### src/rtl/rgb_fade_sequencer_pkg.sv
// Shared types for the RGB keyframe sequencer: FSM states, keyframe record and the
// per-channel step decision used while fading.
package rgb_fade_sequencer_pkg;

  // Keyframe field widths; the sequencer's R and HOLD_W must not exceed these.
  localparam int unsigned KF_R      = 8;
  localparam int unsigned KF_HOLD_W = 8;

  typedef enum logic [1:0] {IDLE, FADE, HOLD} seq_state_t;

  typedef enum logic [1:0] {STEP_NONE, STEP_UP, STEP_DOWN} step_t;

  typedef struct packed {
    logic [KF_R-1:0]      red;
    logic [KF_R-1:0]      green;
    logic [KF_R-1:0]      blue;
    logic [KF_HOLD_W-1:0] hold;
  } keyframe_t;

  function automatic step_t step_toward(input logic [KF_R-1:0] cur,
                                        input logic [KF_R-1:0] tgt);
    if (cur < tgt) return STEP_UP;
    if (cur > tgt) return STEP_DOWN;
    return STEP_NONE;
  endfunction

endpackage

### src/rtl/pwm_tick_gen.sv
// Free-running divider: emits a one-cycle tick every TICK_DIV enabled cycles,
// with a synchronous clear that holds the count at zero.
module pwm_tick_gen #(
  parameter int unsigned TICK_DIV = 1_000_000
) (
  input  logic clk,
  input  logic reset,
  input  logic clr,
  input  logic en,
  output logic tick
);

  localparam int unsigned CW = (TICK_DIV > 1) ? $clog2(TICK_DIV) : 1;
  localparam logic [CW-1:0] LAST = CW'(TICK_DIV - 1);

  logic [CW-1:0] cnt_q, cnt_d;

  always_comb begin
    cnt_d = cnt_q;
    if (clr)     cnt_d = '0;
    else if (en) cnt_d = (cnt_q == LAST) ? '0 : cnt_q + CW'(1);
  end

  assign tick = en && !clr && (cnt_q == LAST);

  always_ff @(posedge clk or posedge reset) begin
    if (reset) cnt_q <= '0;
    else       cnt_q <= cnt_d;
  end

endmodule

### src/rtl/rgb_fade_sequencer.sv
// Keyframe player for three PWM duty channels: fades one LSB per tick toward each frame,
// holds, then advances.  state | meaning
//   IDLE | table writable, duties frozen, waiting for start
//   FADE | stepping duties toward the current keyframe on each tick
//   HOLD | target reached, counting down the frame's hold ticks
module rgb_fade_sequencer
  import rgb_fade_sequencer_pkg::*;
#(
  parameter int unsigned R        = 8,
  parameter int unsigned DEPTH    = 8,
  parameter int unsigned TICK_DIV = 1_000_000,
  parameter int unsigned HOLD_W   = 8
) (
  input  logic                     clk,
  input  logic                     reset,
  input  logic                     cfg_valid,
  output logic                     cfg_ready,
  input  logic [$clog2(DEPTH)-1:0] cfg_addr,
  input  logic [R-1:0]             cfg_red,
  input  logic [R-1:0]             cfg_green,
  input  logic [R-1:0]             cfg_blue,
  input  logic [HOLD_W-1:0]        cfg_hold,
  input  logic [$clog2(DEPTH):0]   num_frames,
  input  logic                     loop_en,
  input  logic                     start,
  input  logic                     stop,
  output logic [R:0]               red_duty,
  output logic [R:0]               green_duty,
  output logic [R:0]               blue_duty,
  output logic [$clog2(DEPTH)-1:0] frame_idx,
  output logic                     busy,
  output logic                     done
);

  localparam int unsigned AW = $clog2(DEPTH);
  localparam logic [AW:0] NF_MAX = (AW+1)'(DEPTH);

  keyframe_t      kf_q [DEPTH];
  seq_state_t     state_q, state_d;
  logic [AW-1:0]  frame_q, frame_d;
  logic [AW:0]    nf_q, nf_d;
  logic [HOLD_W-1:0] hold_q, hold_d;
  logic [R-1:0]   duty_q [3];
  logic [R-1:0]   duty_d [3];
  logic           done_q, done_d;

  keyframe_t      kf_cur;
  logic [R-1:0]   tgt [3];
  logic           tick, at_target, last_frame;

  pwm_tick_gen #(.TICK_DIV(TICK_DIV)) u_tick (
    .clk   (clk),
    .reset (reset),
    .clr   (state_q == IDLE),
    .en    (state_q != IDLE),
    .tick  (tick)
  );

  assign kf_cur     = kf_q[frame_q];
  assign tgt[0]     = R'(kf_cur.red);
  assign tgt[1]     = R'(kf_cur.green);
  assign tgt[2]     = R'(kf_cur.blue);
  assign at_target  = (duty_q[0] == tgt[0]) && (duty_q[1] == tgt[1]) && (duty_q[2] == tgt[2]);
  assign last_frame = ({1'b0, frame_q} == nf_q - (AW+1)'(1));

  always_comb begin
    state_d = state_q;
    frame_d = frame_q;
    nf_d    = nf_q;
    hold_d  = hold_q;
    duty_d  = duty_q;
    done_d  = 1'b0;
    unique case (state_q)
      IDLE: begin
        if (start && !stop && num_frames != '0 && num_frames <= NF_MAX) begin
          state_d = FADE;
          frame_d = '0;
          nf_d    = num_frames;
        end
      end
      FADE: begin
        if (stop) begin
          state_d = IDLE;
        end else if (at_target) begin
          state_d = HOLD;
          hold_d  = HOLD_W'(kf_cur.hold);
        end else if (tick) begin
          for (int i = 0; i < 3; i++) begin
            case (step_toward(KF_R'(duty_q[i]), KF_R'(tgt[i])))
              STEP_UP:   duty_d[i] = duty_q[i] + R'(1);
              STEP_DOWN: duty_d[i] = duty_q[i] - R'(1);
              default:   duty_d[i] = duty_q[i];
            endcase
          end
        end
      end
      HOLD: begin
        if (stop) begin
          state_d = IDLE;
        end else if (hold_q == '0) begin
          if (!last_frame) begin
            frame_d = frame_q + AW'(1);
            state_d = FADE;
          end else if (loop_en) begin
            frame_d = '0;
            state_d = FADE;
          end else begin
            state_d = IDLE;
            done_d  = 1'b1;
          end
        end else if (tick) begin
          hold_d = hold_q - HOLD_W'(1);
        end
      end
      default: state_d = IDLE;
    endcase
  end

  always_ff @(posedge clk or posedge reset) begin
    if (reset) begin
      state_q <= IDLE;
      frame_q <= '0;
      nf_q    <= '0;
      hold_q  <= '0;
      duty_q  <= '{default: '0};
      done_q  <= 1'b0;
    end else begin
      state_q <= state_d;
      frame_q <= frame_d;
      nf_q    <= nf_d;
      hold_q  <= hold_d;
      duty_q  <= duty_d;
      done_q  <= done_d;
    end
  end

  // Table survives reset so a host can replay without reloading.
  always_ff @(posedge clk) begin
    if (cfg_valid && cfg_ready)
      kf_q[cfg_addr] <= {KF_R'(cfg_red), KF_R'(cfg_green), KF_R'(cfg_blue), KF_HOLD_W'(cfg_hold)};
  end

  assign cfg_ready  = (state_q == IDLE);
  assign busy       = (state_q != IDLE);
  assign done       = done_q;
  assign frame_idx  = frame_q;
  assign red_duty   = {1'b0, duty_q[0]};
  assign green_duty = {1'b0, duty_q[1]};
  assign blue_duty  = {1'b0, duty_q[2]};

endmodule

### config.mk
export PLATFORM = asap7
export DESIGN_NAME = rgb_fade_sequencer
export DESIGN_NICKNAME = d
export VERILOG_FILES = /design/src/rtl/rgb_fade_sequencer_pkg.sv /design/src/rtl/pwm_tick_gen.sv /design/src/rtl/rgb_fade_sequencer.sv
export SDC_FILE = /design/constraint.sdc
export NUM_CORES = 1
export LEC_CHECK = 0
export ABC_AREA = 0
export BUFFER_PORTS_ARGS = -buffer_cell BUFx4_ASAP7_75t_R
export CAP_MARGIN = 20
export CORE_UTILIZATION = 40
export CORNER = TC
export DETAILED_ROUTE_END_ITERATION = 10
export PLACE_DENSITY = 0.67
export SYNTH_ARGS = -nofsm -noshare
export SYNTH_HDL_FRONTEND = slang
export SYNTH_SLANG_ARGS = --single-unit
### constraint.sdc
# times in ps, capacitances in fF
create_clock -name clk -period 532 [get_ports clk]
set_input_delay 0 -clock clk [delete_from_list [all_inputs] [get_ports clk]]
set_output_delay 0 -clock clk [all_outputs]
set_load 0.5 [all_outputs]
Word level (Yosys, flattened, before mapping)
Memories as Yosys holds them, arrays and structs flattened.
Cells that the tools add are included.
- flip-flop bits (word level): 62
- bits in writable memories: 256
- output and inout bits: 33
- memories kept: 1
- $add $sub $neg: 10
- order comparisons: 7
- eq/ne operators: 23
- multiplexer cells: 90
- bitwise operators: 2
- reductions and logical operators: 27
- memory list (memory ; depth ; bits a word ; rd ports ; clocked after Yosys merged registers in ; wr ports ; line ; RTL):
    kf_q ; 8 ; 32 ; 1 ; 0 ; 1 ; rgb_fade_sequencer.sv:38 ; keyframe_t kf_q [DEPTH];
- operators with widths (operator ; count):
    8-bit one-hot mux with 2 select lines ; 4
    20-bit two-way mux ; 3
    2-bit two-way mux ; 29
    1-bit two-way mux ; 42
    8-bit two-way mux ; 5
    8-bit by 1-bit subtractor with 8-bit output (second input constant) ; 4
    8-bit by 1-bit adder with 8-bit output (second input constant) ; 3
    8-bit == test ; 3
    8-bit greater-than comparator ; 3
    8-bit < comparator ; 3
    20-bit by 1-bit adder with 20-bit output (second input constant) ; 1
    20-bit == test (second input constant) ; 1
    5-bit AND reduction ; 4
    3-bit two-way mux ; 5
    2-bit nonzero test ; 7
    2-bit inequality test (second input constant) ; 6
    3-bit inequality test (second input constant) ; 3
    2-bit by 1-bit == test with 1-bit output (second input constant) ; 4
    2-bit == test (second input constant) ; 4
    1-bit logical AND ; 8
    8-bit logical NOT ; 1
    2-bit one-hot mux with 3 select lines ; 1
    3-bit one-hot mux with 2 select lines ; 1
    6-bit AND reduction ; 1
    11 further kinds ; 13

Depth between registers and ports, before layout
Gate-level depths: netlist of run 1.
- depth after elaboration: 22
- depth in mapped cells: 17
- gate-level depth less buffers: 15

By module
Synthesis of run 1 repeated with hierarchy kept, for this count alone.
- cell total of the unflattened synthesis: 1860
- area total of the unflattened synthesis: 238.704 µm²
- modules (own cells, without submodules) (module ; times used ; cells each ; area an instance (µm²) ; seq. area each (µm²)):
    rgb_fade_sequencer ; 1 ; 1738 ; 221.062 ; 90.571
    pwm_tick_gen ; 1 ; 122 ; 17.642 ; 7.582

Worst setup path after synthesis of run 1
Ideal clock, no wire load.
- path type: reg-to-reg
- from: register frame_q[1] (netlist: frame_idx[1])
- to: register duty_q, in the netlist blue_duty[6]
- setup time: 27.6 ps
- arrival: 527.0 ps
- required time: 504.4 ps
- slack: -22.6 ps
- stages on the path, launching flop included: 16
- buffers on the path: 2
- period minus slack after synthesis: 554.6 ps
- path through: DFFASRHQNx1 -> INVx1 -> BUFx2 -> OA211x2 -> OR3x1 -> OA21x2 -> AND2x2 -> OR5x1 -> AO21x1 -> AOI21x1 -> BUFx6f -> FAx1 -> OR5x1 -> NOR2x1 -> OA21x2 -> XNOR2x1
- word-level cells in the longest chain between the ends: 17
- elaborated cells between the ends (all ways): 32
- those cells by class: order compare: 2; eq/ne: 5; mux: 19; bitwise: 1; reduce/logical: 4; memory: 1
- ends and longest elaborated chain (element ; line ; RTL):
    from (decl) ; rgb_fade_sequencer.sv:40 ; logic [AW-1:0] frame_q, frame_d;
    from (signal assigned) ; rgb_fade_sequencer.sv:129 ; frame_q <= frame_d;
    memory read 8 x 32 bit (*) ; -- ;
    8-bit greater-than comparator ; rgb_fade_sequencer_pkg.sv:23 ; if (cur > tgt) return STEP_DOWN;
    1-bit two-way mux (2 in a row) ; rgb_fade_sequencer_pkg.sv:23 ;
    1-bit two-way mux ; rgb_fade_sequencer.sv:87 ; end else if (tick) begin
    1-bit two-way mux ; rgb_fade_sequencer.sv:84 ; end else if (at_target) begin
    1-bit two-way mux ; rgb_fade_sequencer.sv:82 ; if (stop) begin
    1-bit two-way mux ; rgb_fade_sequencer.sv:73 ; unique case (state_q)
    2-bit two-way mux ; rgb_fade_sequencer_pkg.sv:24 ; return STEP_NONE;
    2-bit two-way mux ; rgb_fade_sequencer_pkg.sv:23 ;
    2-bit two-way mux ; rgb_fade_sequencer.sv:87 ;
    2-bit two-way mux ; rgb_fade_sequencer.sv:84 ;
    2-bit two-way mux ; rgb_fade_sequencer.sv:82 ;
    2-bit two-way mux ; rgb_fade_sequencer.sv:73 ;
    2-bit == test or 2-bit by 1-bit == test with 1-bit output (tied branches) ; rgb_fade_sequencer.sv:89 ; case (step_toward(KF_R'(duty_q[i]), KF_R'(tgt[i])))
    2-bit nonzero test (no line) ; -- ;
    5-bit AND reduction (no line) ; -- ;
    to (signal assigned) ; rgb_fade_sequencer.sv:132 ; duty_q <= duty_d;
    to (decl) ; rgb_fade_sequencer.sv:43 ; logic [R-1:0] duty_q [3];
Every way passes the cells marked *; elsewhere a longest branch is shown, timed or not. The select of a mux whose other input is x is not followed.
A chain may end at the register's enable or synchronous reset.

Worst setup path after layout of run 1
- from: register frame_q[1] (netlist: frame_idx[1])
- to: register duty_q, in the netlist red_duty[4]
The elaborated chain is that of the path after synthesis.

==> results of run 1 <==
==> power by group <==
part	internal [W]	switching, W	total, W
logic	0.000413	0.000279	0.000692
registers	0.000950	0.000141	0.00109
clock network	0.000323	0.000250	0.000573
total	0.00169	0.000670	0.00236
==> worst register-to-register path, stage by stage, from the launching register on <==
cell	delay [ps]
DFFASRHQNx1	78
BUFx6f	33
BUFx12f	23
OA211x2	45
OR3x1	35
AND3x1	20
OR3x1	31
OR4x1	50
OA31x2	36
NOR2x2	17
FAx1	35
AND3x1	30
AO32x1	30
AND2x2	20
XNOR2x2	28
==> synthesized netlist by cell type, types with 2 or more instances <==
cell | instances | area [um2]
OA211x2 | 94 | 11.0
AND3x1 | 42 | 3.67
AO33x2 | 10 | 1.46
MAJx2 | 5 | 0.656
XOR2x2 | 5 | 0.802
AND5x1 | 5 | 0.583
NOR2x1 | 268 | 23.4
BUFx2 | 104 | 7.58
NOR3x1 | 4 | 0.642
AO221x1 | 4 | 0.583
OR2x2 | 27 | 2.36
XNOR2x2 | 35 | 5.61
NAND2x1 | 161 | 14.1
INVx1 | 140 | 6.12
AOI21x1 | 15 | 1.75
OA22x2 | 2 | 0.292
OR4x1 | 15 | 1.53
BUFx3 | 6 | 0.525
NOR2x2 | 3 | 0.437
AND2x2 | 43 | 3.76
AOI22x1 | 2 | 0.292
BUFx4f | 2 | 0.233
DFFHQNx1 | 256 | 74.6
AO21x1 | 296 | 25.9
OAI22x1 | 2 | 0.292
DFFASRHQNx1 | 62 | 23.5
BUFx6f | 7 | 1.02
OR3x1 | 57 | 4.99
XNOR2x1 | 6 | 1.05
AO22x1 | 3 | 0.394
FAx1 | 3 | 0.612
OA31x2 | 5 | 1.09
OA21x2 | 38 | 3.88
AND4x1 | 10 | 1.02
AO32x1 | 7 | 0.816
OAI21x1 | 20 | 2.33
OR5x1 | 5 | 0.583
==> flip-flops by register name, indices dropped and copies added, names as in the netlist <==
signal	flops
kf_q	256
u_tick.cnt_q	20
blue_duty	8
green_duty	8
hold_q	8
red_duty	8
nf_q	4
frame_idx	3
state_q	2
done	1
==> timing repair <==
item | CTS | global route
hold endpoints to repair | 286 | 0
setup buffers | 5 | 9
hold buffers | 172 | 0
resized for setup | 8 | 17
gates cloned | 0 | 2
endpoints found under the setup margin | 9 | 8
pin swaps | 3 | 10
==> metal layers <==
layer  vias to the layer above  routed length (um)  GRT usage
M7                           -                   0          0
M6                           0                   0          0
M5                           0                  81     0.0132
M4                          64                 383     0.0148
M3                         770                2250      0.165
M2                        9049                2050      0.212
M1                        6418                   -          -
==> final timing paths <==
check	startpoint	end	slack, ps
min in group asynchronous	reset	frame_idx[2]	1
worst min-delay path	cfg_green[7]	kf_q[1][23]	1
worst max-delay path	frame_idx[1]	red_duty[4]	-0.5
worst max register to register	frame_idx[1]	red_duty[4]	-0.5
max in group asynchronous	reset	frame_idx[1]	472
worst min register to register	hold_q[6]	hold_q[6]	56
==> kinds of logic after synthesis <==
| family | after synthesis | share of synthesized area |
|---|---|---|
| AND/OR/NAND/NOR | 643 | 0.249 |
| AO/OA/AOI/OAI | 502 | 0.220 |
| flip-flops | 318 | 0.424 |
| buffers and inverters | 262 | 0.0689 |
| XOR/XNOR | 46 | 0.0323 |
| adder cells (fa/ha/maj) | 8 | 0.00548 |
| other | 2 | 0.000378 |
==> through the flow <==
step,utilization,cell area [um2],TNS [ps],instances,hold slack [ps]
after global placement,0.427,243,-17.6,2025,28.6
after global routing,0.469,267,-58.8,2244,0.740
after CTS,0.465,265,-0.985,2233,0.0131
after floorplan,-,235,-11.1,1844,8.20
final,0.469,267,-0.494,2244,1.33
after detailed placement,0.427,243,-53.9,2025,28.7
==> cell type report <==
| type | instances | area share |
|---|---|---|
| Clock buffer | 28 | 0.0301 |
| Multi-Input combinational cell | 1199 | 0.440 |
| Timing Repair Buffer | 313 | 0.108 |
| Tie cell | 65 | 0.0106 |
| Sequential cell | 318 | 0.367 |
| Tap cell | 176 | 0.0192 |
| Clock inverter | 3 | 0.000982 |
| Inverter | 142 | 0.0238 |
==> run_results.csv, run 1 <==
group,metric,value,unit
logic_synthesis,synth.distinct_cells,49,
min_path,hold_class,"primary input to flip-flop",
setup_path,path_delay_family,"simple AND/OR/NAND/NOR gates",
final_layout,area_growth,15.4,%
min_path,hold_depth,5,
grt,grt.overflow.total,0,
timing,final_max_slew_viol_count,0,
setup_path,crit_arrival,599,ps
logic_synthesis,ys_seq_area_frac,0.424,
final_layout,mostFrequentLayoutCell,"AO21x1",
timing,fmax,1.88,GHz
final_layout,drive_gt1_frac,0.302,
clocking,clockRootBuffer,"BUFx8",
power_and_ir_drop,leakagePower,228,nW
grt,grt.total_usage,0.0831,
timing,fin_crit_sh,1.00,
timing,setup_ws,-0.494,ps
clocking,clkLatencyLatePin,89,ps
setup_path,reg2regPathDepth,14,
routing,vias_per_cell,7.26,
setup_path,cp_num_cells,14,
logic_synthesis,synthCells,1781,
routing,vias,16300,
floorplanning,initial_core_util,0.406,
run_status,violations,"setup timing",
timing,finalSetupViolCount,1,
logic_synthesis,netlist_area,231,um2
clocking,cts_tree,"built",
setup_path,cp_slowest_stage_delay,78,ps
timing,finClkSkew,9.39,ps
logic_synthesis,synthArstFlopShare,0.195,
clocking,cts_max_path_buffers,3,
timing,finalHoldViolCount,0,
timing,min_period,532,ps
setup_path,cp-start-kind,"flip-flop",
setup_path,worst_path_max_delay_cell,"DFFASRHQNx1",
run_status,outcome,"complete, but fails checks",
final_layout,layout.area.seq,98.2,um2
placement,port_buffers,74,
timing,tightestPinTransition,184,ps
power_and_ir_drop,post-layout-total-power,0.00236,W
routing,drc,0,
placement,dp_hpwl,3070,um
routing,wirelength,4760,um
setup_path,worstSetupEndpointType,"flip-flop",
logic_synthesis,ys_seq_elements,318,
timing,slew_headroom,0.424,
clocking,numCtsBuffers,18,
setup_path,crit_type,"flip-flop to flip-flop",
grt,grt_pass1_vias,14900,
logic_synthesis,ys.warnings.count,1,
final_layout,fillers,2754,
placement,dpl_worst_slack,-15.3,ps
floorplanning,core,570,um2
floorplanning,die_area,679,um2
routing,avgRoutedWirePerCell,2.12,um
floorplanning,rows,88,
clocking,clock_sinks,318,
final_layout,nNetsFinal,2105,
final_layout,layout.cells.most_common_list,"296 x AO21x1, 267 x NOR2x1, 256 x DFFHQNx1, 173 x BUFx2, 159 x NAND2x1",
routing,drtIter0Drc,422,
routing,drt_first_pass_iters,4,
run,cap_violations,0,
setup_path,path_buf_inv,2,
timing,rsz0062_at_grt,"yes",
setup_path,cp_max_fo,16,
grt,grt_pass1_wl,7470,um
clocking,cts.clk_slew.worst_paths,22,ps
logic_synthesis,synthFlopType,"DFFHQNx1",
floorplanning,die_w,26.1,um
final_layout,diodes,0,
power_and_ir_drop,peakVddDrop,3.27,mV
floorplanning,die_y,26.1,um
final_layout,multi_input_area,118,um2
routing,postRouteAntennaNets,0,
power_and_ir_drop,pwr_density_cell,8820,mW/mm2
logic_synthesis,avgSynthCellArea,0.130,um2
setup_path,path_cells,"BUFx6f, BUFx12f, OA211x2, OR3x1, AND3x1, OR3x1, OR4x1, OA31x2, NOR2x2, FAx1, AND3x1, AO32x1, AND2x2, XNOR2x2",
placement,gp_congestion,0.549,
setup_path,required,598,ps
grt,grt_max_degree,65,
clocking,htreeDepth,1,
floorplanning,ios,78,
No activity file was read; power rests on OpenSTA's default activity.
==> run 2: changes to the inputs <==
CELL_PAD_IN_SITES_DETAIL_PLACEMENT = 0   (was default)
CELL_PAD_IN_SITES_GLOBAL_PLACEMENT = 1   (was default)
PLACE_DENSITY = 0.78   (was 0.67)
==> run_results.csv, run 2 (synthesis gave the netlist of run 1 again) <==
group,metric,value,unit
run_status,outcome,"complete, but fails checks",
run_status,violations,"setup timing",
routing,vias_per_cell,7.17,
setup_path,crit_type,"flip-flop to flip-flop",
setup_path,crit_arrival,605,ps
setup_path,worstSetupEndpointType,"flip-flop",
grt,grt.overflow.total,0,
run,cap_violations,0,
setup_path,cp-start-kind,"flip-flop",
timing,fin_crit_sh,1.01,
final_layout,largest_reg_flops,256,
timing,setup_ws,-3.44,ps
final_layout,mostFrequentLayoutCell,"AO21x1",
floorplanning,initial_core_util,0.406,
setup_path,cp_max_fo,40,
timing,finalSetupViolCount,2,
final_layout,multi_input_area,118,um2
routing,drc,0,
floorplanning,core,570,um2
clocking,numCtsBuffers,19,
power_and_ir_drop,p_switching,0.000668,W
placement,dp_hpwl,3040,um
routing,drtIter0Drc,382,
timing,rsz0062_at_grt,"yes",
setup_path,required,602,ps
grt,grt.total_usage,0.0849,
timing,finalHoldViolCount,0,
power_and_ir_drop,pwr_density_cell,8700,mW/mm2
clocking,cts_tree,"built",
routing,wirelength,4850,um
grt,grt_max_degree,65,
routing,drt_first_pass_iters,4,
final_layout,fillers,2861,
timing,fmax,1.87,GHz
floorplanning,rows,88,
timing,final_max_slew_viol_count,0,
clocking,cts.clk_slew.worst_paths,19,ps
final_layout,stdcell_count,2245,
placement,dpl_worst_slack,-5.97,ps
clocking,htreeDepth,1,
timing,min_period,535,ps
routing,avgRoutedWirePerCell,2.16,um
routing,vias,16100,
final_layout,layout.area.seq,98.2,um2
power_and_ir_drop,p_sw_frac,0.288,
timing,slew_headroom,0.412,
grt,grt_pass1_wl,7590,um
placement,dp_cells,2022,
final_layout,top_regs,"kf_q x256, u_tick.cnt_q x20",
final_layout,diodes,0,
power_and_ir_drop,p_int,0.00165,W
clocking,clockRootBuffer,"BUFx8",
final_layout,layout.cells.most_common_list,"296 x AO21x1, 267 x NOR2x1, 256 x DFFHQNx1, 183 x BUFx2, 156 x NAND2x1",
timing,finClkSkew,10.5,ps
power_and_ir_drop,peakVddDrop,2.98,mV
clocking,clkLatencyLatePin,92,ps
power_and_ir_drop,p_comb_frac,0.299,
final_layout,drive_gt1_frac,0.304,
placement,port_buffers,74,
placement,gp_congestion,0.578,
floorplanning,die_y,26.1,um
final_layout,largest_register,"kf_q",
setup_path,ff2ff_setup_slack,-3,ps
power_and_ir_drop,clkPwrFrac,0.230,
routing,postRouteAntennaNets,0,
power_and_ir_drop,seq_power_share,0.471,
power_and_ir_drop,leakagePower,225,nW
clocking,cts_max_path_buffers,3,
floorplanning,ios,78,
grt,grt_pass1_vias,14800,
final_layout,area_growth,15.1,%
floorplanning,die_area,679,um2
final_layout,nNetsFinal,2105,
clocking,clock_sinks,318,
min_path,hold_class,"primary input to flip-flop",
timing,tightestPinTransition,188,ps
floorplanning,die_w,26.1,um
-- run 2: changes by cell type in the layout (fill, tap and decap cells not counted), moves of 3 or more --
cell | before | now
NAND2x1 | 159 | 156
BUFx4f | 5 | 0
NAND2x2 | 2 | 5
BUFx2 | 173 | 183
-- run 2: power groups by stage --
stage / Clock, W / Sequential [W] / Combinational, W
after floorplan: 0 / 0.00110 / 0.000576
after global placement: 0 / 0.00111 / 0.000627
after detailed placement: 0 / 0.00111 / 0.000634
after CTS: 0.000539 / 0.00109 / 0.000675
after global routing: 0.000559 / 0.00110 / 0.000729
final: 0.000533 / 0.00109 / 0.000692
-- run 2: worst paths after layout --
kind	startpoint	end	cells past startpoint
worst min-delay path	cfg_hold[4]	kf_q[2][4]	5
worst max register to register	frame_idx[0]	red_duty[4]	16
max in group asynchronous	reset	u_tick.cnt_q[14]	6
min in group asynchronous	reset	hold_q[4]	6
worst max-delay path	frame_idx[0]	red_duty[4]	16
worst min register to register	hold_q[6]	hold_q[6]	1
-- run 2: metrics by stage --
stage / TNS, ps / power, W / utilization / instance area, um2 / hold WS [ps]
floorplan: -11.1 / 0.00167 / - / 235 / 8.20
global placement: -4.44 / 0.00174 / 0.426 / 243 / 35.9
detailed placement: -5.97 / 0.00174 / 0.426 / 243 / 35.9
CTS: 0 / 0.00231 / 0.462 / 263 / 0.248
global route: -34.8 / 0.00239 / 0.467 / 266 / 1.14
finish: -5.51 / 0.00232 / 0.467 / 266 / 1.33
-- run 2: routing by layer --
layer | wire length, um | track usage | vias to the layer above | part of all wire
M2 | 2110 | 0.218 | 8890 | 0.44
M4 | 381 | 0.0143 | 77 | 0.079
M6 | 0 | 0 | 0 | 0
M7 | 0 | 0 | - | 0
M5 | 75 | 0.0118 | 0 | 0.015
M1 | - | - | 6420 | -
M3 | 2280 | 0.168 | 706 | 0.47
-- run 2: layout make-up --
| class | instances | share of cell area |
|---|---|---|
| clock buffers | 30 | 0.0273 |
| clock inverters | 3 | 0.000931 |
| inverters | 142 | 0.0240 |
| multi-input cells | 1199 | 0.442 |
| flip-flops and latches | 318 | 0.369 |
| well taps | 176 | 0.0193 |
| tie cells | 65 | 0.0107 |
| repair buffers | 312 | 0.107 |
-- run 2: repair_timing --
| item | 4_1_cts | 5_1_grt |
|---|---|---|
| setup buffers | 2 | 8 |
| gates resized for setup | 2 | 21 |
| pin swaps | 1 | 12 |
| hold endpoints to repair | 306 | 6 |
| setup endpoints to repair | 1 | 10 |
| cloned | 0 | 3 |
| hold buffers | 175 | 2 |
-- run 2: critical path, stage by stage, from the launching register on --
cell,delay (ps)
DFFASRHQNx1,65
BUFx3,31
BUFx12f,23
NAND2x1,25
OA211x2,29
OR3x1,19
BUFx3,19
AOI21x1,9
OR3x1,37
OR4x1,47
OA31x2,36
NOR2x2,16
FAx1,32
AND3x1,29
AO32x1,29
AND2x2,20
XNOR2x2,28
==> run 3: changes to the inputs <==
PLACE_DENSITY = 0.76   (was 0.78)
clock period = 512 ps   (was 532 ps; I/O delays follow)
==> run_results.csv, run 3 (synthesis gave the netlist of run 1 again) <==
group,metric,value,unit
clocking,clkLatencyLatePin,93,ps
floorplanning,die_w,26.1,um
timing,fmax,1.86,GHz
timing,tightestPinTransition,182,ps
routing,wl_m3,2310,um
timing,fin_setup_tns,-171,ps
power_and_ir_drop,p_comb_frac,0.302,
floorplanning,die_y,26.1,um
routing,m2_length,2160,um
timing,finalSetupViolCount,13,
power_and_ir_drop,p_switching,0.000709,W
power_and_ir_drop,seq_power_share,0.465,
final_layout,top_regs,"kf_q x256, u_tick.cnt_q x20",
power_and_ir_drop,peakVddDrop,2.87,mV
routing,drc,0,
final_layout,fillers,2800,
routing,drtIter0Drc,328,
final_layout,layout.area.seq,98.2,um2
placement,placed_area,245,um2
setup_path,required,591,ps
timing,setup_ws,-24.5,ps
grt,grt_max_degree,65,
final_layout,drive_gt1_frac,0.320,
clocking,htreeDepth,1,
final_layout,multi_input_area,118,um2
final_layout,mostFrequentLayoutCell,"AO21x1",
run_status,violations,"setup timing",
final_layout,largest_register,"kf_q",
routing,avgRoutedWirePerCell,2.16,um
routing,wl_m4,367,um
final_layout,layout.cells.most_common_list,"296 x AO21x1, 266 x NOR2x1, 256 x DFFHQNx1, 191 x BUFx2, 150 x NAND2x1",
routing,postRouteAntennaNets,0,
timing,finClkSkew,10.8,ps
timing,rsz0062_at_grt,"yes",
timing,min_period,537,ps
grt,grt_pass1_wl,7530,um
setup_path,worstSetupEndpointType,"flip-flop",
grt,grt_pass1_vias,14600,
placement,dpl_worst_slack,-14.1,ps
final_layout,largest_reg_flops,256,
timing,final_max_slew_viol_count,0,
placement,port_buffers,74,
clocking,cts_tree,"built",
placement,gp_congestion,0.559,
setup_path,crit_arrival,616,ps
setup_path,crit_type,"flip-flop to flip-flop",
setup_path,cp-start-kind,"flip-flop",
final_layout,fin_util,0.475,
power_and_ir_drop,leakagePower,232,nW
routing,vias,16400,
final_layout,area_growth,16.9,%
timing,finalHoldViolCount,0,
floorplanning,initial_core_util,0.406,
run_status,outcome,"complete, but fails checks",
clocking,clock_sinks,318,
grt,grt.overflow.total,0,
power_and_ir_drop,p_int,0.00173,W
clocking,clockRootBuffer,"BUFx8",
grt,grt.total_usage,0.0847,
timing,whs,2.29,ps
final_layout,nNetsFinal,2143,
routing,wirelength,4920,um
timing,fin_crit_sh,1.05,
setup_path,cp_max_fo,6,
routing,drt_first_pass_iters,4,
final_layout,diodes,0,
placement,dp_hpwl,3090,um
final_layout,finalInstanceArea,270,um2
min_path,hold_class,"primary input to async pin",
run,cap_violations,0,
clocking,cts.clk_slew.worst_paths,17,ps
power_and_ir_drop,clkPwrFrac,0.233,
power_and_ir_drop,pwr_density_cell,9030,mW/mm2
routing,vias_per_cell,7.20,
timing,slew_headroom,0.430,
power_and_ir_drop,p_sw_frac,0.290,
clocking,numCtsBuffers,19,
floorplanning,ios,78,
floorplanning,core,570,um2
floorplanning,die_area,679,um2
floorplanning,rows,88,
clocking,cts_max_path_buffers,3,
-- run 3: cell count changes in the layout (fill, tap and decap cells not counted), sizes merged --
cell and delta:
BUF +33, INV +3, OA21 +1
-- run 3: what timing repair did --
item	in CTS	in global routing
endpoints found under the setup margin	8	22
pin swaps	5	31
endpoints found under the hold margin	315	11
gates resized for setup	8	37
gates cloned	0	6
hold buffers	186	2
setup buffers	2	12
-- run 3: final timing paths --
path,startpoint,endpoint,slack (ps),cells after the start
worst max-delay path,frame_idx[0],green_duty[6],-25,18
worst min-delay path,reset,u_tick.cnt_q[1],2,7
worst max register to register,frame_idx[0],green_duty[6],-25,18
worst min register to register,hold_q[6],hold_q[6],55,1
max in group asynchronous,reset,u_tick.cnt_q[3],390,8
min in group clk,cfg_green[7],kf_q[1][23],3,5
-- run 3: per-layer routing --
metal  vias up  global-route usage  share of wire
M7           -                   0              0
M5           0              0.0126          0.016
M2        9124               0.220           0.44
M6           0                   0              0
M4          73              0.0144          0.075
M3         741               0.166           0.47
M1        6496                   -              -
-- run 3: per-stage QoR --
step / cells / total power, W
2_1_floorplan: 1844 / 0.00174
3_3_place_gp: 2043 / 0.00182
3_5_place_dp: 2043 / 0.00183
4_1_cts: 2263 / 0.00243
5_1_grt: 2282 / 0.00252
6_report: 2282 / 0.00244
-- run 3: power by group through the flow --
stage	sequential, W	clock (W)	combinational [W]
5_1_grt	0.00115	0.000595	0.000775
4_1_cts	0.00114	0.000574	0.000718
3_5_place_dp	0.00116	0	0.000672
2_1_floorplan	0.00114	0	0.000599
6_report	0.00114	0.000568	0.000738
3_3_place_gp	0.00116	0	0.000667
-- run 3: cell type report --
cell class                 count  area share
sequential                   318       0.363
tie                           65      0.0105
multi-input combinational   1200       0.437
timing repair inverter         2     0.00113
clock buffer                  28      0.0270
tap                          176      0.0190
inverter                     142      0.0239
clock inverter                 4     0.00172
timing repair buffer         347       0.117
-- run 3: worst max-delay path, cell delays in order (launching register included) --
cell         delay [ps]
DFFASRHQNx1          65
BUFx6f               30
BUFx12f              24
INVx13               11
BUFx6f               17
NAND2x2               7
AO33x2               40
OR2x2                24
XNOR2x2              25
OR5x1                57
OA22x2               35
OR2x6                28
INVx4                 8
FAx1                 22
NOR2x1               15
OA211x2              31
AND3x1               26
OA21x2               22
XNOR2x2              34
